Note: the PDK is modified. The flow below ran on ASAP7 with modified .lib files, in which the cells' delays, pin capacitances and power were randomly rescaled. The results are therefore not those of the original ASAP7. The other PDK files (.lef, .gds, wire RC) are unchanged.

File: src/rtl/quiz_referee_pkg.sv
// Shared types and constants for the quiz referee: FSM state encoding,
// winner encoding and the index of the final question.
`timescale 1ns/1ps
package quiz_referee_pkg;

  typedef enum logic [2:0] {
    S_IDLE  = 3'd0,
    S_SHOW  = 3'd1,
    S_WAIT  = 3'd2,
    S_JUDGE = 3'd3,
    S_NEXT  = 3'd4,
    S_OVER  = 3'd5
  } fsm_t;

  typedef enum logic [1:0] {
    WIN_NONE = 2'd0,
    WIN_P1   = 2'd1,
    WIN_P2   = 2'd2,
    WIN_TIE  = 2'd3
  } winner_t;

  localparam logic [2:0] LAST_QUESTION = 3'd5;

endpackage

File: src/rtl/quiz_referee_if.sv
// Player/host-facing signal bundle of the quiz referee.
// Handshake: start/p1_go/p2_go are level buttons (one press per rising edge,
// no ready); trig_p1/trig_p2 are one-cycle pulses with no back-pressure.
`timescale 1ns/1ps
interface quiz_referee_if;
  logic       start;
  logic       p1_go;
  logic       p2_go;
  logic [2:0] p1_sel;
  logic [2:0] p2_sel;
  logic [2:0] ans;
  logic [2:0] state;
  logic       trig_p1;
  logic       trig_p2;
  logic       show_en;
  logic       game_over;
  logic [1:0] winner;
  logic [2:0] fsm;

  modport master (
    output start, p1_go, p2_go, p1_sel, p2_sel, ans,
    input  state, trig_p1, trig_p2, show_en, game_over, winner, fsm
  );

  modport slave (
    input  start, p1_go, p2_go, p1_sel, p2_sel, ans,
    output state, trig_p1, trig_p2, show_en, game_over, winner, fsm
  );
endinterface

File: src/rtl/quiz_referee_btn_edge.sv
// Two-flop synchroniser for an asynchronous button followed by a registered
// rising-edge detector: a held button yields a single one-cycle pulse.
`timescale 1ns/1ps
module btn_edge (
  input  logic clk,
  input  logic rst,
  input  logic din,
  output logic pulse
);

  logic s1, s2, s3;

  always_ff @(posedge clk or posedge rst) begin
    if (rst) begin
      s1    <= 1'b0;
      s2    <= 1'b0;
      s3    <= 1'b0;
      pulse <= 1'b0;
    end else begin
      s1    <= din;
      s2    <= s1;
      s3    <= s2;
      pulse <= s2 & ~s3;
    end
  end

endmodule

File: src/rtl/quiz_referee.sv
// Two-player quiz referee: shows each question, accepts the first answers,
// judges them, pulses the score triggers and declares the winner.
`timescale 1ns/1ps
module quiz_referee
  import quiz_referee_pkg::*;
#(
  parameter int SHOW_CYCLES    = 50,
  parameter int TIMEOUT_CYCLES = 500,
  parameter int WIN_SCORE      = 5
) (
  input logic           clk,
  input logic           rst,
  quiz_referee_if.slave bus
);

  localparam int CNT_MAX = (SHOW_CYCLES > TIMEOUT_CYCLES) ? SHOW_CYCLES : TIMEOUT_CYCLES;
  localparam int CW      = $clog2(CNT_MAX + 1);
  localparam logic [2:0] WIN_Q = 3'(WIN_SCORE);

  fsm_t cur, nxt;

  logic          start_e, p1_e, p2_e;
  logic [CW-1:0] cnt;
  logic          cnt_clr;
  logic [2:0]    q;
  logic [2:0]    score1, score2;
  logic          lock1, lock2;
  logic          att1, att2;
  logic [2:0]    sel1, sel2;
  logic          trig1, trig2;

  logic acc1, acc2, c1, c2, w1, w2, timeout, show_done, game_end;

  btn_edge u_start (.clk(clk), .rst(rst), .din(bus.start), .pulse(start_e));
  btn_edge u_p1    (.clk(clk), .rst(rst), .din(bus.p1_go), .pulse(p1_e));
  btn_edge u_p2    (.clk(clk), .rst(rst), .din(bus.p2_go), .pulse(p2_e));

  // Go pulses only matter in WAIT; elsewhere they simply expire.
  assign acc1      = (cur == S_WAIT) && p1_e && !lock1;
  assign acc2      = (cur == S_WAIT) && p2_e && !lock2;
  assign c1        = att1 && (sel1 == bus.ans);
  assign c2        = att2 && (sel2 == bus.ans);
  assign w1        = att1 && !c1;
  assign w2        = att2 && !c2;
  assign timeout   = (cnt == CW'(TIMEOUT_CYCLES - 1));
  assign show_done = (cnt == CW'(SHOW_CYCLES - 1));
  assign game_end  = (score1 >= WIN_Q) || (score2 >= WIN_Q) || (q >= LAST_QUESTION);

  always_ff @(posedge clk or posedge rst) begin
    if (rst) cur <= S_IDLE;
    else     cur <= nxt;
  end

  always_comb begin
    nxt = cur;
    case (cur)
      S_IDLE:  if (start_e) nxt = S_SHOW;
      S_SHOW:  if (show_done) nxt = S_WAIT;
      S_WAIT: begin
        if (acc1 || acc2) nxt = S_JUDGE;
        else if (timeout) nxt = S_NEXT;
      end
      S_JUDGE: begin
        if (c1 || c2)                             nxt = S_NEXT;
        else if ((lock1 || w1) && (lock2 || w2))  nxt = S_NEXT;
        else                                      nxt = S_WAIT;
      end
      S_NEXT:  nxt = game_end ? S_OVER : S_SHOW;
      S_OVER:  if (start_e) nxt = S_IDLE;
      default: nxt = S_IDLE;
    endcase
  end

  always_comb begin
    bus.show_en   = (cur == S_SHOW) || (cur == S_WAIT) || (cur == S_JUDGE);
    bus.game_over = (cur == S_OVER);
    bus.winner    = WIN_NONE;
    if (cur == S_OVER) begin
      if (score1 > score2)      bus.winner = WIN_P1;
      else if (score2 > score1) bus.winner = WIN_P2;
      else                      bus.winner = WIN_TIE;
    end
  end

  assign bus.state   = q;
  assign bus.trig_p1 = trig1;
  assign bus.trig_p2 = trig2;
  assign bus.fsm     = cur;

  // The timeout count survives JUDGE->WAIT so a wrong answer buys no extra time.
  assign cnt_clr = (cur == S_IDLE) || (cur == S_NEXT) || (cur == S_SHOW && nxt == S_WAIT);

  always_ff @(posedge clk or posedge rst) begin
    if (rst)                                 cnt <= '0;
    else if (cnt_clr)                        cnt <= '0;
    else if (cur == S_SHOW || cur == S_WAIT) cnt <= cnt + 1'b1;
  end

  always_ff @(posedge clk or posedge rst) begin
    if (rst) begin
      q      <= '0;
      score1 <= '0;
      score2 <= '0;
      lock1  <= 1'b0;
      lock2  <= 1'b0;
      att1   <= 1'b0;
      att2   <= 1'b0;
      sel1   <= '0;
      sel2   <= '0;
      trig1  <= 1'b0;
      trig2  <= 1'b0;
    end else begin
      trig1 <= 1'b0;
      trig2 <= 1'b0;
      case (cur)
        S_IDLE: begin
          q      <= '0;
          score1 <= '0;
          score2 <= '0;
          lock1  <= 1'b0;
          lock2  <= 1'b0;
        end
        S_WAIT: begin
          att1 <= acc1;
          att2 <= acc2;
          if (acc1) sel1 <= bus.p1_sel;
          if (acc2) sel2 <= bus.p2_sel;
        end
        S_JUDGE: begin
          trig1 <= c1;
          trig2 <= c2;
          if (c1 && score1 != WIN_Q) score1 <= score1 + 3'd1;
          if (c2 && score2 != WIN_Q) score2 <= score2 + 3'd1;
          lock1 <= lock1 | w1;
          lock2 <= lock2 | w2;
        end
        S_NEXT: begin
          lock1 <= 1'b0;
          lock2 <= 1'b0;
          if (!game_end) q <= q + 3'd1;
        end
        default: ;
      endcase
    end
  end

endmodule

File: src/flat_wrapper.sv
// flat-port wrapper written by rule: the top's interface ports become plain ports
module quiz_referee_flat import quiz_referee_pkg::*;
#(
  parameter int SHOW_CYCLES    = 50,
  parameter int TIMEOUT_CYCLES = 500,
  parameter int WIN_SCORE      = 5
)
  (clk, rst, bus_start, bus_p1_go, bus_p2_go, bus_p1_sel, bus_p2_sel, bus_ans, bus_state, bus_trig_p1, bus_trig_p2, bus_show_en, bus_game_over, bus_winner, bus_fsm);
  quiz_referee_if bus_i ();
  input logic clk;
  input logic rst;
  input wire logic [$bits(bus_i.start)-1:0] bus_start;
  input wire logic [$bits(bus_i.p1_go)-1:0] bus_p1_go;
  input wire logic [$bits(bus_i.p2_go)-1:0] bus_p2_go;
  input wire logic [$bits(bus_i.p1_sel)-1:0] bus_p1_sel;
  input wire logic [$bits(bus_i.p2_sel)-1:0] bus_p2_sel;
  input wire logic [$bits(bus_i.ans)-1:0] bus_ans;
  output wire logic [$bits(bus_i.state)-1:0] bus_state;
  output wire logic [$bits(bus_i.trig_p1)-1:0] bus_trig_p1;
  output wire logic [$bits(bus_i.trig_p2)-1:0] bus_trig_p2;
  output wire logic [$bits(bus_i.show_en)-1:0] bus_show_en;
  output wire logic [$bits(bus_i.game_over)-1:0] bus_game_over;
  output wire logic [$bits(bus_i.winner)-1:0] bus_winner;
  output wire logic [$bits(bus_i.fsm)-1:0] bus_fsm;
  assign bus_i.start = bus_start;
  assign bus_i.p1_go = bus_p1_go;
  assign bus_i.p2_go = bus_p2_go;
  assign bus_i.p1_sel = bus_p1_sel;
  assign bus_i.p2_sel = bus_p2_sel;
  assign bus_i.ans = bus_ans;
  assign bus_state = bus_i.state;
  assign bus_trig_p1 = bus_i.trig_p1;
  assign bus_trig_p2 = bus_i.trig_p2;
  assign bus_show_en = bus_i.show_en;
  assign bus_game_over = bus_i.game_over;
  assign bus_winner = bus_i.winner;
  assign bus_fsm = bus_i.fsm;
  quiz_referee #(.SHOW_CYCLES(SHOW_CYCLES), .TIMEOUT_CYCLES(TIMEOUT_CYCLES), .WIN_SCORE(WIN_SCORE)) u_core (.clk(clk), .rst(rst), .bus(bus_i));
endmodule
File: config.mk
export PLATFORM = asap7
export DESIGN_NAME = quiz_referee_flat
export DESIGN_NICKNAME = d
export VERILOG_FILES = /design/src/rtl/quiz_referee_pkg.sv /design/src/rtl/quiz_referee_if.sv /design/src/rtl/quiz_referee_btn_edge.sv /design/src/rtl/quiz_referee.sv /design/src/flat_wrapper.sv
export SDC_FILE = /design/constraint.sdc
export NUM_CORES = 1
export LEC_CHECK = 0
export BC_NLDM_LIB_FILES = /design/modified/asap7sc7p5t_AO_RVT_FF_nldm_211120.lib /design/modified/asap7sc7p5t_INVBUF_RVT_FF_nldm_220122.lib /design/modified/asap7sc7p5t_OA_RVT_FF_nldm_211120.lib /design/modified/asap7sc7p5t_SIMPLE_RVT_FF_nldm_211120.lib /design/modified/asap7sc7p5t_SEQ_RVT_FF_nldm_220123.lib
export BUFFER_PORTS_ARGS = -buffer_cell BUFx4_ASAP7_75t_R
export CAP_MARGIN = 20
export CORE_MARGIN = 1
export CORE_UTILIZATION = 45
export CORNER = BC
export DETAILED_ROUTE_END_ITERATION = 12
export PLACE_DENSITY = 0.62
export SETUP_SLACK_MARGIN = 10.0
export SKIP_CTS_REPAIR_TIMING = 1
export SLEW_MARGIN = 10
export SYNTH_ARGS = -nofsm -noshare
export SYNTH_HDL_FRONTEND = slang
export SYNTH_SLANG_ARGS = --single-unit
File: constraint.sdc
# times in ps, capacitances in fF
create_clock -name clk -period 330 [get_ports clk]
set_clock_uncertainty 10 [all_clocks]
set_input_delay 33 -clock clk [delete_from_list [all_inputs] [get_ports clk]]
set_output_delay 33 -clock clk [all_outputs]
set_load 2 [all_outputs]
File: asap7_excerpts/config.mk
# Excerpt of asap7/config.mk
# A value set with ?= is a default, which the design's own settings replace.
export DONT_USE_CELLS          = *x1p*_ASAP7* *xp*_ASAP7*
export DONT_USE_CELLS          += SDF* ICG*
export IO_PLACER_H             ?= M4
export IO_PLACER_V             ?= M5
export PLACE_DENSITY ?= 0.60
export MIN_ROUTING_LAYER       ?= M2
export MIN_CLK_ROUTING_LAYER   ?= M4
export MAX_ROUTING_LAYER       ?= M7
File: asap7_excerpts/tech.lef
# Excerpt of asap7/lef/asap7_tech_1x_201209.lef
LAYER M1
  TYPE ROUTING ;
  DIRECTION VERTICAL ;
  PITCH 0.036 ;
  WIDTH 0.018 ;
END M1
LAYER M2
  TYPE ROUTING ;
  DIRECTION HORIZONTAL ;
  WIDTH 0.018 ;
  PITCH 0.045 0.036 ;
END M2
LAYER M3
  TYPE ROUTING ;
  DIRECTION VERTICAL ;
  PITCH 0.036 ;
  WIDTH 0.018 ;
END M3
LAYER M4
  TYPE ROUTING ;
  DIRECTION HORIZONTAL ;
  PITCH 0.048 ;
  WIDTH 0.024 ;
END M4
LAYER M5
  TYPE ROUTING ;
  DIRECTION VERTICAL ;
  PITCH 0.048 ;
  WIDTH 0.024 ;
END M5
LAYER M6
  TYPE ROUTING ;
  DIRECTION HORIZONTAL ;
  PITCH 0.064 ;
  WIDTH 0.032 ;
END M6
LAYER M7
  TYPE ROUTING ;
  DIRECTION VERTICAL ;
  PITCH 0.064 ;
  WIDTH 0.032 ;
  TYPE ROUTING ;
  DIRECTION VERTICAL ;
END M7
# Excerpt of asap7/lef/asap7sc7p5t_28_R_1x_220121a.lef
SITE asap7sc7p5t
  CLASS CORE ;
  SIZE 0.054 BY 0.270 ;
END asap7sc7p5t
File: asap7_excerpts/setRC.tcl
# Excerpt of asap7/setRC.tcl
# kohm/um and fF/um, for estimates until the routed wires are extracted.
set_layer_rc -layer M2 -resistance 4.62311E-02 -capacitance 1.84542E-01
set_layer_rc -layer M3 -resistance 3.63251E-02 -capacitance 1.53955E-01
set_layer_rc -layer M4 -resistance 2.03083E-02 -capacitance 1.89434E-01
set_layer_rc -layer M5 -resistance 1.93005E-02 -capacitance 1.71593E-01
set_layer_rc -layer M6 -resistance 1.18619E-02 -capacitance 1.76146E-01
set_layer_rc -layer M7 -resistance 1.25311E-02 -capacitance 1.47030E-01
set_wire_rc -signal -resistance 3.23151E-02 -capacitance 1.73323E-01
set_wire_rc -clock -resistance 5.13971E-02 -capacitance 1.44549E-01
File: asap7_excerpts/modified/cells.lib
/* modified .lib: these are not the original PDK's values */
/* An excerpt, not the whole library; the values are the modified ones that the flow read. It holds,
   for a selection of cell families, the type with the most total area after synthesis of run 1.
   Some cells of the worst setup path after synthesis of run 1 are included. Delay tables are given
   for some arcs of that path, cut to the rows and columns near its slews and loads. Of an arc's
   conditions, only those that set its delay on the path are kept. The other tables are samples, cut
   to their first index points. All files have the units and conditions of the first. Everything
   else is left out. */
/* /design/modified/asap7sc7p5t_AO_RVT_FF_nldm_211120.lib (modified) */
library (asap7sc7p5t_AO_RVT_FF_nldm_211120) {
  delay_model : table_lookup;
  capacitive_load_unit (1,ff);
  leakage_power_unit : "1pW";
  time_unit : "1ps";
  voltage_unit : "1V";
  input_threshold_pct_fall : 50;
  input_threshold_pct_rise : 50;
  nom_voltage : 0.77;
  output_threshold_pct_fall : 50;
  output_threshold_pct_rise : 50;
  slew_lower_threshold_pct_fall : 10;
  slew_lower_threshold_pct_rise : 10;
  slew_upper_threshold_pct_fall : 90;
  slew_upper_threshold_pct_rise : 90;
  lu_table_template (delay_template_7x7_x1) {
    variable_1 : input_net_transition;
    variable_2 : total_output_net_capacitance;
  }
  cell (AO21x1_ASAP7_75t_R) {
    area : 0.08748;
    leakage_power () {
      value : 112.361;
    }
    pin (Y) {
      direction : output;
      function : "(A1 * A2) + (B)";
      timing () {
        related_pin : "A1";
        timing_sense : positive_unate;
        timing_type : combinational;
        cell_rise (delay_template_7x7_x1) {
          index_1 ("5, 10");
          index_2 ("0.72, 1.44, 2.88");
          values ( \
            "11.6902, 13.8468, 17.7096", \
            "12.5226, 14.6827, 18.5404" \
          );
        }
      }
    }
    pin (A1) {
      direction : input;
      capacitance : 0.595208;
      rise_capacitance : 0.595208;
      fall_capacitance : 0.587133;
    }
    pin (A2) {
      direction : input;
      capacitance : 0.608806;
      rise_capacitance : 0.608806;
      fall_capacitance : 0.608641;
    }
    pin (B) {
      direction : input;
      capacitance : 0.609084;
      rise_capacitance : 0.601745;
      fall_capacitance : 0.609084;
    }
  }
}
/* /design/modified/asap7sc7p5t_INVBUF_RVT_FF_nldm_220122.lib (modified) */
library (asap7sc7p5t_INVBUF_RVT_FF_nldm_211120) {
  lu_table_template (delay_template_7x7_x1) {
    variable_1 : input_net_transition;
    variable_2 : total_output_net_capacitance;
  }
  power_lut_template (power_template_7x7_x1) {
    variable_1 : input_transition_time;
    variable_2 : total_output_net_capacitance;
  }
  cell (BUFx2_ASAP7_75t_R) {
    area : 0.0729;
    leakage_power () {
      value : 196.572;
    }
    pin (Y) {
      direction : output;
      function : "A";
    }
    pin (A) {
      direction : input;
      capacitance : 0.663598;
      rise_capacitance : 0.663598;
      fall_capacitance : 0.663212;
    }
  }
  cell (BUFx6f_ASAP7_75t_R) {
    area : 0.1458;
    pin (Y) {
      direction : output;
      function : "A";
      timing () {
        related_pin : "A";
        timing_sense : positive_unate;
        timing_type : combinational;
        cell_rise (delay_template_7x7_x1) {
          index_1 ("10, 20, 40");
          index_2 ("5.76, 11.52");
          values ( \
            "14.3008, 17.1837", \
            "16.8301, 19.7255", \
            "20.316, 23.2839" \
          );
        }
      }
    }
    pin (A) {
      direction : input;
      capacitance : 1.53313;
      rise_capacitance : 1.53313;
      fall_capacitance : 1.52906;
    }
  }
  cell (INVx1_ASAP7_75t_R) {
    area : 0.04374;
    leakage_power () {
      value : 66.2109;
    }
    pin (Y) {
      direction : output;
      function : "!A";
      timing () {
        related_pin : "A";
        timing_sense : negative_unate;
        timing_type : combinational;
        cell_rise (delay_template_7x7_x1) {
          index_1 ("5, 10");
          index_2 ("0.72, 1.44, 2.88");
          values ( \
            "4.58177, 6.32393, 9.73535", \
            "5.88563, 7.80744, 11.2035" \
          );
        }
      }
      internal_power () {
        related_pin : "A";
        rise_power (power_template_7x7_x1) {
          index_1 ("5, 10");
          index_2 ("0.72, 1.44");
          values ( \
            "0.181092, 0.186508", \
            "0.174361, 0.17762" \
          );
        }
      }
    }
    pin (A) {
      direction : input;
      capacitance : 0.546973;
      rise_capacitance : 0.546942;
      fall_capacitance : 0.546973;
    }
  }
}
/* /design/modified/asap7sc7p5t_OA_RVT_FF_nldm_211120.lib (modified) */
library (asap7sc7p5t_OA_RVT_FF_nldm_211120) {
  lu_table_template (delay_template_7x7_x1) {
    variable_1 : input_net_transition;
    variable_2 : total_output_net_capacitance;
  }
  cell (OA21x2_ASAP7_75t_R) {
    area : 0.10206;
    leakage_power () {
      value : 194.165;
    }
    pin (Y) {
      direction : output;
      function : "(A1 * B) + (A2 * B)";
      timing () {
        related_pin : "A1";
        timing_sense : positive_unate;
        timing_type : combinational;
        cell_rise (delay_template_7x7_x1) {
          index_1 ("5, 10");
          index_2 ("1.44, 2.88");
          values ( \
            "15.4645, 17.9666", \
            "16.9095, 19.4122" \
          );
        }
      }
    }
    pin (A1) {
      direction : input;
      capacitance : 0.599806;
      rise_capacitance : 0.591816;
      fall_capacitance : 0.599806;
    }
    pin (A2) {
      direction : input;
      capacitance : 0.629035;
      rise_capacitance : 0.629035;
      fall_capacitance : 0.628968;
    }
    pin (B) {
      direction : input;
      capacitance : 0.617231;
      rise_capacitance : 0.617231;
      fall_capacitance : 0.610374;
    }
  }
}
/* /design/modified/asap7sc7p5t_SIMPLE_RVT_FF_nldm_211120.lib (modified) */
library (asap7sc7p5t_SIMPLE_RVT_FF_nldm_250407) {
  lu_table_template (delay_template_7x7) {
    variable_1 : input_net_transition;
    variable_2 : total_output_net_capacitance;
  }
  power_lut_template (power_template_7x7) {
    variable_1 : input_transition_time;
    variable_2 : total_output_net_capacitance;
  }
  cell (AND3x1_ASAP7_75t_R) {
    area : 0.08748;
    cell_leakage_power : 115.423;
    leakage_power () {
      value : 115.423;
    }
    pin (Y) {
      direction : output;
      function : "(A * B * C)";
      internal_power () {
        related_pin : "C";
        rise_power (power_template_7x7) {
          index_1 ("5, 10, 20");
          index_2 ("0.72, 1.44, 2.88");
          values ( \
            "0.586642, 0.602574, 0.621798", \
            "0.569344, 0.585104, 0.604388", \
            "0.553295, 0.563604, 0.580783" \
          );
        }
      }
    }
    pin (A) {
      direction : input;
      capacitance : 0.56839;
      rise_capacitance : 0.567607;
      fall_capacitance : 0.56839;
    }
    pin (B) {
      direction : input;
      capacitance : 0.532829;
      rise_capacitance : 0.532829;
      fall_capacitance : 0.52311;
    }
    pin (C) {
      direction : input;
      capacitance : 0.561513;
      rise_capacitance : 0.561513;
      fall_capacitance : 0.551126;
    }
  }
  cell (AND3x2_ASAP7_75t_R) {
    area : 0.10206;
    pin (Y) {
      direction : output;
      function : "(A * B * C)";
      timing () {
        related_pin : "C";
        timing_sense : positive_unate;
        timing_type : combinational;
        cell_rise (delay_template_7x7) {
          index_1 ("10, 20, 40");
          index_2 ("1.44, 2.88");
          values ( \
            "23.9277, 27.1771", \
            "25.3459, 28.5969", \
            "27.5795, 30.8934" \
          );
        }
      }
    }
    pin (A) {
      direction : input;
      capacitance : 0.56909;
      rise_capacitance : 0.568341;
      fall_capacitance : 0.56909;
    }
    pin (B) {
      direction : input;
      capacitance : 0.532731;
      rise_capacitance : 0.532731;
      fall_capacitance : 0.523174;
    }
    pin (C) {
      direction : input;
      capacitance : 0.561601;
      rise_capacitance : 0.561601;
      fall_capacitance : 0.551298;
    }
  }
  cell (MAJx2_ASAP7_75t_R) {
    area : 0.13122;
    cell_leakage_power : 244.909;
    leakage_power () {
      value : 244.909;
    }
    pin (Y) {
      direction : output;
      function : "(A * B) + (A * C) + (B * C)";
      timing () {
        related_pin : "C";
        timing_sense : positive_unate;
        timing_type : combinational;
        when : "(A * !B)";
        cell_rise (delay_template_7x7) {
          index_1 ("10, 20, 40");
          index_2 ("2.88, 5.76");
          values ( \
            "29.3776, 35.6101", \
            "32.0946, 38.3238", \
            "36.2883, 42.605" \
          );
        }
      }
    }
    pin (A) {
      direction : input;
      capacitance : 0.580878;
      rise_capacitance : 0.580878;
      fall_capacitance : 0.580609;
    }
    pin (B) {
      direction : input;
      capacitance : 1.10062;
      rise_capacitance : 1.09089;
      fall_capacitance : 1.10062;
    }
    pin (C) {
      direction : input;
      capacitance : 0.947813;
      rise_capacitance : 0.945569;
      fall_capacitance : 0.947813;
    }
  }
  cell (NAND2x1_ASAP7_75t_R) {
    area : 0.08748;
    cell_leakage_power : 124.139;
    leakage_power () {
      value : 124.139;
    }
    pin (Y) {
      direction : output;
      function : "(!A) + (!B)";
      timing () {
        related_pin : "A";
        timing_sense : negative_unate;
        timing_type : combinational;
        cell_rise (delay_template_7x7) {
          index_1 ("5, 10, 20");
          index_2 ("0.72, 1.44");
          values ( \
            "11.71, 14.7334", \
            "14.1849, 17.2264", \
            "18.5644, 22.1833" \
          );
        }
      }
    }
    pin (A) {
      direction : input;
      capacitance : 1.11135;
      rise_capacitance : 1.11135;
      fall_capacitance : 1.07667;
    }
    pin (B) {
      direction : input;
      capacitance : 1.11297;
      rise_capacitance : 1.11131;
      fall_capacitance : 1.11297;
    }
  }
  cell (NOR2x1_ASAP7_75t_R) {
    area : 0.08748;
    cell_leakage_power : 106.884;
    leakage_power () {
      value : 106.884;
    }
    pin (Y) {
      direction : output;
      function : "(!A * !B)";
      timing () {
        related_pin : "A";
        timing_sense : negative_unate;
        timing_type : combinational;
        cell_rise (delay_template_7x7) {
          index_1 ("5, 10, 20");
          index_2 ("0.72, 1.44");
          values ( \
            "6.17799, 7.89804", \
            "7.28769, 9.06264", \
            "8.71734, 10.8336" \
          );
        }
      }
    }
    pin (A) {
      direction : input;
      capacitance : 0.947813;
      rise_capacitance : 0.915893;
      fall_capacitance : 0.947813;
    }
    pin (B) {
      direction : input;
      capacitance : 0.960645;
      rise_capacitance : 0.960645;
      fall_capacitance : 0.95894;
    }
  }
  cell (OR3x1_ASAP7_75t_R) {
    area : 0.08748;
    cell_leakage_power : 85.1838;
    leakage_power () {
      value : 85.1838;
    }
    pin (Y) {
      direction : output;
      function : "(A) + (B) + (C)";
      timing () {
        related_pin : "A";
        timing_sense : positive_unate;
        timing_type : combinational;
        cell_rise (delay_template_7x7) {
          index_1 ("5, 10");
          index_2 ("0.72, 1.44, 2.88");
          values ( \
            "14.7786, 17.8578, 23.6294", \
            "16.8605, 19.9436, 25.7262" \
          );
        }
      }
    }
    pin (A) {
      direction : input;
      capacitance : 0.764823;
      rise_capacitance : 0.764823;
      fall_capacitance : 0.763386;
    }
    pin (B) {
      direction : input;
      capacitance : 0.717429;
      rise_capacitance : 0.703708;
      fall_capacitance : 0.717429;
    }
    pin (C) {
      direction : input;
      capacitance : 0.756134;
      rise_capacitance : 0.740801;
      fall_capacitance : 0.756134;
    }
  }
  cell (TIEHIx1_ASAP7_75t_R) {
    area : 0.04374;
    cell_leakage_power : 1.20214;
    leakage_power () {
      value : 1.20214;
    }
    pin (H) {
      direction : output;
      function : "1";
    }
  }
  cell (XNOR2x1_ASAP7_75t_R) {
    area : 0.17496;
    pin (Y) {
      direction : output;
      function : "(A * B) + (!A * !B)";
      timing () {
        related_pin : "B";
        timing_sense : positive_unate;
        timing_type : combinational;
        when : "A";
        cell_rise (delay_template_7x7) {
          index_1 ("10, 20");
          index_2 ("0.72, 1.44");
          values ( \
            "21.6515, 23.6985", \
            "24.0967, 26.1655" \
          );
        }
      }
    }
    pin (A) {
      direction : input;
      capacitance : 1.66441;
      rise_capacitance : 1.62021;
      fall_capacitance : 1.66441;
    }
    pin (B) {
      direction : input;
      capacitance : 1.68225;
      rise_capacitance : 1.6681;
      fall_capacitance : 1.68225;
    }
  }
  cell (XOR2x2_ASAP7_75t_R) {
    area : 0.16038;
    cell_leakage_power : 252.352;
    leakage_power () {
      value : 252.352;
    }
    pin (Y) {
      direction : output;
      function : "(A * !B) + (!A * B)";
    }
    pin (A) {
      direction : input;
      capacitance : 0.985868;
      rise_capacitance : 0.909532;
      fall_capacitance : 0.985868;
    }
    pin (B) {
      direction : input;
      capacitance : 1.07092;
      rise_capacitance : 1.07092;
      fall_capacitance : 1.06445;
    }
  }
}
/* /design/modified/asap7sc7p5t_SEQ_RVT_FF_nldm_220123.lib (modified) */
library (asap7sc7p5t_SEQ_RVT_FF_nldm_220123) {
  lu_table_template (delay_template_7x7) {
    variable_1 : input_net_transition;
    variable_2 : total_output_net_capacitance;
  }
  power_lut_template (passive_power_template_7x1) {
    variable_1 : input_transition_time;
  }
  cell (DFFASRHQNx1_ASAP7_75t_R) {
    area : 0.37908;
    leakage_power () {
      value : 247.872;
    }
    pin (QN) {
      direction : output;
      function : "IQN";
      timing () {
        related_pin : "CLK";
        timing_sense : non_unate;
        timing_type : rising_edge;
        cell_rise (delay_template_7x7) {
          index_1 ("5, 10");
          index_2 ("1.44, 2.88");
          values ( \
            "57.0709, 65.2906", \
            "59.2214, 67.4451" \
          );
        }
      }
    }
    pin (CLK) {
      direction : input;
      capacitance : 0.432711;
      rise_capacitance : 0.432711;
      fall_capacitance : 0.432544;
      internal_power () {
        when : "(!D * !RESETN * !SETN * !QN)";
        rise_power (passive_power_template_7x1) {
          index_1 ("5, 10");
          values ( \
            "0.34788, 0.342846" \
          );
        }
      }
    }
    pin (D) {
      direction : input;
      capacitance : 0.536149;
      rise_capacitance : 0.536149;
      fall_capacitance : 0.533639;
    }
    pin (RESETN) {
      direction : input;
      capacitance : 0.690502;
      rise_capacitance : 0.690502;
      fall_capacitance : 0.688261;
    }
    pin (SETN) {
      direction : input;
      capacitance : 1.00144;
      rise_capacitance : 0.999415;
      fall_capacitance : 1.00144;
    }
    ff (IQN,IQNN) {
      clear : "!SETN";
      clocked_on : "CLK";
      next_state : "!D";
      preset : "!RESETN";
    }
  }
}
The following results are with the modified .lib, not the original.
# Use of the excerpt's cells after synthesis of run 1
# synth_cells_by_type
cell_type	n	area_um2
DFFASRHQNx1	45	17.059
AND3x1	19	1.662
INVx1	31	1.356
AO21x1	15	1.312
XOR2x2	6	0.962
OA21x2	8	0.816
NAND2x1	9	0.787
NOR2x1	7	0.612
OR3x1	6	0.525
XNOR2x1	3	0.525
MAJx2	3	0.394
BUFx2	5	0.364
BUFx6f	2	0.292
AND3x2	1	0.102
TIEHIx1	1	0.044
types not in the excerpt (21)	65	7.654
total	226	34.467

# Slew, load and delay along the worst setup path after synthesis of run 1
# No wires, ideal clock.
# synth_launch
path_kind	reg-to-reg
launch_clk_at_ps	0.0
# synth_arcs
cell_type	arc	edge_in_out	input_slew_ps	fanout	load_cap_fF	cell_delay_ps
DFFASRHQNx1	CLK to QN	rise to rise	0.0	2	2.59	61.5
BUFx6f	A to Y	rise to rise	36.1	10	7.98	20.8
MAJx2	C to Y	rise to rise	12.0	5	3.79	31.9
AND4x2	C to Y	rise to rise	23.3	5	3.65	37.0
AND3x2	C to Y	rise to rise	21.0	2	2.58	28.0
XNOR2x1	B to Y	rise to rise	15.5	1	0.94	23.6
AND2x4	B to Y	rise to rise	26.9	1	0.54	19.1
# synth_capture
t_arrival_ps	221.9
t_required_ps	299.4
slack_ps	77.5

The following results are with the modified .lib, not the original.
==> results.cfg, run 1 <==
[drt]
wl_per_cell_um = 1.46
drc_errors = 0
wirelength_um = 556
firstDrtPassIters = 3
drtIter0Drc = 36
route.vias.total = 2270
ant_nets = 0
viasPerCell = 5.94

[worst_hold_path]
min_path_type = in -> reg
hold_path_startpoint = bus_p1_sel[0]

[clock_network]
cts_root_buf = BUFx2
htree_num_levels = 2
clock_tree.buffer_depth = 2
clk_latency_ps = 41
path_clk_slew_ps = 29
numCtsBuffers = 5
cts_tree = built
clock-sinks = 45

[run]
cap_violations = 0

[placed_design]
gp_congestion = 0.561
dpl.hpwl_um = 421
preCtsSetupSlack_ps = 68.4
portBuffers = 25

[logic_synthesis]
yosysTopAreaCell = DFFASRHQNx1
synth.most_common_cell = DFFASRHQNx1
synthTopCellsByArea = DFFASRHQNx1, AND3x1, INVx1
avgSynthCellArea_um2 = 0.153
synth_seq_cells = 45
synth_cell_types = 36
ys_async_sr_fraction_pct = 100
synth_top_area_share_pct = 49.5
synth_common_cells = DFFASRHQNx1, INVx1, AND3x1, AND2x2, AO21x1
yosysWarningCount = 1
synthCells = 226
synth_flop_cell = DFFASRHQNx1
synth_area_um2 = 34.5
yosysSeqAreaShare_pct = 49.5

[die]
initial_core_util_pct = 45.9
ioPinCount = 26
placementRows = 32
die_x_um = 10.8
coreArea_um2 = 75.1
dieArea_um2 = 116
dieHeight_um = 10.8

[timing]
worst_pin_slew_ps = 60.0
finalMaxSlewViolations = 0
min_period_over_period_pct = 92.4
finalSetupTns_ps = 0
fmax_mhz = 3280
hold_viol = 0
post-route-min-period_ps = 305
rsz0062_at_grt = false
setup_violations = 0
slew_headroom_pct = 81.2
setup_ws_ps = 25.0

[critical_path]
start_kind = flop
cp.required_ps = 287
crit_path_start = u_core.score2[0]
worstSetupEndpointType = output port
cp_max_fo = 6
reg2reg_from = u_core.bus.fsm[2]
crit_arrival_ps = 262
worstSetupPathType = reg -> out

[pwr]
power_frac_seq_pct = 37.2
p_leak_nw = 35.6
p_comb_share_pct = 46.7
p_sw_mw = 0.226
netSwitchingFraction_pct = 34.7
max-vdd-ir-drop_v = 0.00357
p_int_mw = 0.424
pwr-share-clk_pct = 16.2
p_per_area_nw_per_um2 = 15300

[grt]
grt_start_max_net_pins = 19
grt_overflow = 0
first_global_vias = 2101
grt_use_total_pct = 6.38
grt_pass1_wl_um = 935

[layout]
antenna-diode-count = 0
area_delta_synth_final_pct = 23.5
drive_gt1_share_pct = 32.7
fin_nets = 331

[run_status]
status = finished clean
==> power groups by stage <==
stage	Combinational [mW]	Sequential (mW)	Clock, mW
detailed placement	0.297	0.247	0
global placement	0.294	0.247	0
global route	0.317	0.244	0.113
CTS	0.298	0.242	0.108
floorplan	0.265	0.242	0
finish	0.303	0.242	0.105
==> layout by cell type (no fill, tap or decap), types with 2 or more instances in the layout <==
cell         netlist  final
INVx2              3      3
XOR2x2             6      6
BUFx6f             2      2
DFFASRHQNx1       45     45
AND2x4             2      2
NOR2x1             7      7
AND3x1            19     19
OAI21x1            7      7
AOI21x1            6      6
OAI22x1            4      4
OR3x1              6      6
TIEHIx1            1     45
BUFx4              0     25
NAND2x1            9      9
OR5x1              2      2
AO21x1            15     15
BUFx3              2      5
AND4x1             4      4
INVx1             31     31
OR3x2              2      2
MAJx2              3      3
AOI211x1           4      4
AO22x1             2      2
OA21x2             8      8
BUFx2              5     22
XNOR2x2            4      4
AND2x2            15     15
XNOR2x1            3      3
==> stage by stage <==
step | util [%] | cell area [um^2] | hold WS (ps) | std cells | power [mW]
2_1_floorplan | - | 36.4 | 8.94 | 270 | 0.507
3_3_place_gp | 53.8 | 40.4 | 25.2 | 355 | 0.541
3_5_place_dp | 54.2 | 40.7 | 25.2 | 357 | 0.544
4_1_cts | 55.0 | 41.3 | -25.2 | 365 | 0.648
5_1_grt | 56.7 | 42.6 | 0.799 | 382 | 0.673
6_report | 56.7 | 42.6 | 3.44 | 382 | 0.650
==> layout make-up <==
cell class	instances	area, um^2
Sequential cell	45	17.1
Tap cell	64	1.87
Fill cell	403	32.5
Clock inverter	3	0.262
Clock buffer	5	0.365
Timing Repair Buffer	49	4.52
Inverter	34	1.53
Multi-Input combinational cell	137	15.0
Tie cell	45	1.97
==> kinds of logic (layout without fill, tap and decap cells) <==
family / after synthesis / in the layout / share of synthesized area (%)
buffers and inverters: 43 / 91 / 6.85
AND/OR/NAND/NOR: 70 / 70 / 19.0
AO/OA/AOI/OAI: 51 / 51 / 17.3
XOR/XNOR: 13 / 13 / 6.18
adder cells (fa/ha/maj): 3 / 3 / 1.14
flip-flops: 45 / 45 / 49.5
other: 1 / 45 / 0.127
==> worst max-delay path, cell delays in order (launching register included) <==
cell         delay [ps]
DFFASRHQNx1          85
INVx1                26
NAND2x1              15
MAJx2                32
MAJx2                28
AND2x2               16
BUFx4                18
==> final timing paths <==
check                                         end  slack (ps)  cells after the start
max in group asynchronous            u_core.lock2         231                      6
min in group asynchronous       u_core.u_start.s1           6                      4
worst min register to register     u_core.u_p2.s2          31                      1
worst min-delay path               u_core.sel1[0]           3                      3
worst max register to register      u_core.cnt[7]          62                      5
worst max-delay path                bus_winner[0]          25                      6
==> layer usage <==
layer	part of all wire, %	wire length (um)	global-route usage, %
M5	2.5	14	1.98
M7	0	0	0
M6	0	0	0
M4	6.8	38	2.73
M2	41	229	14.4
M3	49	273	12.3
==> registers in the layout (all words and copies together), names as in the netlist, 3 cells and up <==
register,cells
u_core.bus.fsm,3
u_core.bus.state,3
u_core.cnt,9
u_core.score1,3
u_core.score2,3
u_core.sel1,3
u_core.sel2,3
Power figures use the tool's default switching activity.
==> inputs of run 2 (changes only) <==
Settings changed: CAP_MARGIN 20 to default.
Clock period 330 ps to 290 ps, I/O delays scaled along.
The following results are with the modified .lib, not the original.
==> results.cfg, run 2 (synthesis gave the netlist of run 1 again) <==
[placed_design]
preCtsSetupSlack_ps = 48.5
portBuffers = 25
gp_congestion = 0.555
dpl.hpwl_um = 406

[critical_path]
ff2ff_setup_slack_ps = 45
reg2reg_depth = 5
reg2reg_from = u_core.sel1[0]
worstSetupPathType = reg -> out
cp_max_fo = 5
crit_path_end = bus_winner[0]
worstSetupEndpointType = output port
cp.required_ps = 251
crit_path_start = u_core.score2[0]
crit_arrival_ps = 233
start_kind = flop
reg2reg_to = u_core.score1[1]

[timing]
setup_ws_ps = 17.9
rsz0062_at_grt = false
hold_ws_ps = 7.02
hold_viol = 0
fmax_mhz = 3680
worst_pin_slew_ps = 115
slew_headroom_pct = 64.2
setup_violations = 0
finalSetupTns_ps = 0
post-route-min-period_ps = 272
finalMaxSlewViolations = 0
min_period_over_period_pct = 93.8

[die]
placementRows = 32
ioPinCount = 26
initial_core_util_pct = 45.9
coreArea_um2 = 75.1
dieArea_um2 = 116
die_x_um = 10.8
dieHeight_um = 10.8

[clock_network]
cts_tree = built
numCtsBuffers = 5
path_clk_slew_ps = 32
clock-sinks = 45
clk_latency_ps = 42
htree_num_levels = 2
cts_root_buf = BUFx2
clock_tree.buffer_depth = 2

[layout]
largest_register = u_core.cnt
drive_gt1_share_pct = 35.6
multiInputGateArea_um2 = 15.0
fin_nets = 344
seq_area_um2 = 17.1
fillers = 394
largest_register_ff_count = 9
final_cell_mix = DFFASRHQNx1, TIEHIx1, INVx1, BUFx2, BUFx4
area_delta_synth_final_pct = 29.1
final_util_pct = 59.2
antenna-diode-count = 0

[pwr]
p_leak_nw = 40.2
p_per_area_nw_per_um2 = 20200
max-vdd-ir-drop_v = 0.00517
power_mw = 0.897

[drt]
m2_length_um = 223
firstDrtPassIters = 3
drc_errors = 0
drtIter0Drc = 16
viasPerCell = 5.84
wirelength_um = 571
route.m3.wl_um = 283
ant_nets = 0
wl_per_cell_um = 1.45
m4WireLength_um = 50
route.vias.total = 2306

[grt]
first_global_vias = 2029
grt_use_total_pct = 6.28
grt_overflow = 0
grt_pass1_wl_um = 922
grt_start_max_net_pins = 24

[worst_hold_path]
min_path_type = in -> reg
holdPathStages = 4

[run]
cap_violations = 0

[run_status]
status = finished clean
[run 2: layer usage]
layer / part of all wire (%) / GRT usage [%]
M5: 2.3 / 1.79
M6: 0 / 0
M2: 39 / 14.5
M4: 8.8 / 2.69
M3: 50 / 12.0
M7: 0 / 0
[run 2: worst min-delay path by stage]
| stage | start | to | slack [ps] |
|---|---|---|---|
| after floorplan | bus_p1_go | u_core.u_p1.s1 | 5 |
| after global placement | bus_start | u_core.u_start.s1 | 21 |
| after detailed placement | bus_p1_go | u_core.u_p1.s1 | 21 |
| after CTS | bus_start | u_core.u_start.s1 | -31 |
| after global routing | bus_start | u_core.u_start.s1 | 3 |
| final | bus_start | u_core.u_start.s1 | 7 |
[run 2: metrics by stage]
stage	std cells	cell area, um^2
after floorplan	270	36.4
after global placement	358	40.7
after detailed placement	358	40.7
after CTS	366	42.3
after global routing	395	44.5
final	395	44.5
[run 2: cell type report]
| class | count | area share, % |
|---|---|---|
| flip-flops and latches | 45 | 38.3 |
| multi-input cells | 137 | 33.7 |
| repair buffers | 62 | 12.3 |
| tie cells | 45 | 4.42 |
| well taps | 64 | 4.20 |
| inverters | 34 | 3.47 |
| clock buffers | 7 | 2.79 |
| clock inverters | 1 | 0.787 |
[run 2: power breakdown]
group | internal (mW) | switching, mW | leakage [nW] | total (mW)
Combinational | 0.209 | 0.149 | 31.2 | 0.357
Clock | 0.185 | 0.0832 | 2.79 | 0.269
Sequential | 0.236 | 0.0351 | 6.23 | 0.271
[run 2: worst max-delay path, stage by stage (launching register included)]
cell,delay [ps]
DFFASRHQNx1,70
INVx2,14
NAND2x1,13
MAJx2,31
MAJx2,28
AND2x2,16
BUFx4,18
==> inputs of run 3 (changes only) <==
Settings changed: CELL_PAD_IN_SITES_DETAIL_PLACEMENT from default to 1, CELL_PAD_IN_SITES_GLOBAL_PLACEMENT from default to 1, PLACE_DENSITY 0.62 to 0.73.
The following results are with the modified .lib, not the original.
==> results.cfg, run 3 (synthesis gave the netlist of run 1 again) <==
[layout]
seq_area_um2 = 17.1
drive_gt1_share_pct = 34.9
antenna-diode-count = 0
fin_nets = 340
fillers = 562
largest_register = u_core.cnt
multiInputGateArea_um2 = 15.0
largest_register_ff_count = 9
final_cell_mix = DFFASRHQNx1, TIEHIx1, INVx1, BUFx2, BUFx4
area_delta_synth_final_pct = 25.3

[pwr]
p_comb_share_pct = 47.4
p_sw_mw = 0.256
p_int_mw = 0.498
p_leak_nw = 37.3
netSwitchingFraction_pct = 34.0
power_frac_seq_pct = 36.1
max-vdd-ir-drop_v = 0.00375
pwr-share-clk_pct = 16.4
p_per_area_nw_per_um2 = 17500

[drt]
drc_errors = 0
route.vias.total = 2270
ant_nets = 0
firstDrtPassIters = 3
wl_per_cell_um = 1.63
wirelength_um = 638
viasPerCell = 5.81
drtIter0Drc = 56

[critical_path]
crit_path_end = bus_winner[0]
reg2reg_from = u_core.sel2[1]
crit_path_start = u_core.score1[1]
start_kind = flop
ff2ff_setup_slack_ps = 43
reg2reg_to = u_core.score2[1]
worstSetupEndpointType = output port
worstSetupPathType = reg -> out
cp_max_fo = 6
cp.required_ps = 251
reg2reg_depth = 5
crit_arrival_ps = 233

[clock_network]
cts_tree = built
clock-sinks = 45
clk_latency_ps = 40
htree_num_levels = 2
cts_root_buf = BUFx2
numCtsBuffers = 5
clock_tree.buffer_depth = 2
path_clk_slew_ps = 27

[grt]
first_global_vias = 2066
grt_start_max_net_pins = 27
grt_overflow = 0
grt_pass1_wl_um = 961
grt_use_total_pct = 6.62

[timing]
min_period_over_period_pct = 93.7
slew_headroom_pct = 59.3
hold_viol = 0
finalSetupTns_ps = 0
finalMaxSlewViolations = 0
post-route-min-period_ps = 272
fmax_mhz = 3680
worst_pin_slew_ps = 130
setup_violations = 0
setup_ws_ps = 18.3
rsz0062_at_grt = false

[placed_design]
gp_congestion = 0.547
preCtsSetupSlack_ps = 46.5
dpl.hpwl_um = 453
portBuffers = 25

[worst_hold_path]
min_path_type = in -> async

[die]
dieHeight_um = 10.8
die_x_um = 10.8
coreArea_um2 = 75.1
initial_core_util_pct = 45.9
ioPinCount = 26
placementRows = 32
dieArea_um2 = 116

[run_status]
status = finished clean

[run]
cap_violations = 0
==> run 3: changes by cell type in the layout (fill, tap and decap cells not counted), sizes merged <==
cell	before	now
INV	34	36
BUF	69	64
CKINVDC	1	0
==> run 3: cell type report <==
type / instances / share of cell area (%)
inverter: 34 / 3.58
multi-input combinational: 137 / 34.7
clock buffer: 6 / 1.11
timing repair buffer: 58 / 11.9
tap: 64 / 4.32
sequential: 45 / 39.5
clock inverter: 2 / 0.338
tie: 45 / 4.56
==> run 3: power by group through the flow <==
| stage | clock network, mW | registers, mW | logic [mW] |
|---|---|---|---|
| final | 0.124 | 0.272 | 0.358 |
| after detailed placement | 0 | 0.278 | 0.349 |
| after floorplan | 0 | 0.275 | 0.302 |
| after global routing | 0.133 | 0.276 | 0.373 |
| after CTS | 0.127 | 0.272 | 0.349 |
| after global placement | 0 | 0.278 | 0.346 |
==> run 3: per-layer routing <==
| layer | track usage, % | wire length [um] |
|---|---|---|
| M2 | 14.7 | 252 |
| M3 | 13.5 | 325 |
| M4 | 2.40 | 50 |
| M5 | 1.68 | 9 |
| M6 | 0 | 0 |
| M7 | 0 | 0 |
==> run 3: worst max-delay path: stages, from the launching register on <==
cell         delay, ps
DFFASRHQNx1         73
INVx1               22
MAJx2               35
MAJx2               28
AND2x2              16
BUFx4               18
==> run 3: worst min path at each step <==
stage | startpoint | end | slack (ps)
global route | bus_p1_go | u_core.u_p1.s1 | 7
floorplan | bus_p1_go | u_core.u_p1.s1 | 5
CTS | bus_p2_go | u_core.u_p2.s1 | -28
detailed placement | bus_p2_go | u_core.u_p2.s1 | 21
finish | rst | u_core.u_p1.s2 | 7
global placement | bus_p2_go | u_core.u_p2.s1 | 21
==> run 3: through the flow <==
stage	hold slack (ps)	utilization, %	power [mW]	area (um^2)	instances
3_5_place_dp	21.4	54.2	0.627	40.7	358
4_1_cts	-27.8	55.0	0.749	41.3	366
5_1_grt	6.91	57.5	0.781	43.2	391
3_3_place_gp	21.2	54.2	0.623	40.7	358
6_report	7.38	57.5	0.754	43.2	391
2_1_floorplan	4.94	-	0.577	36.4	270
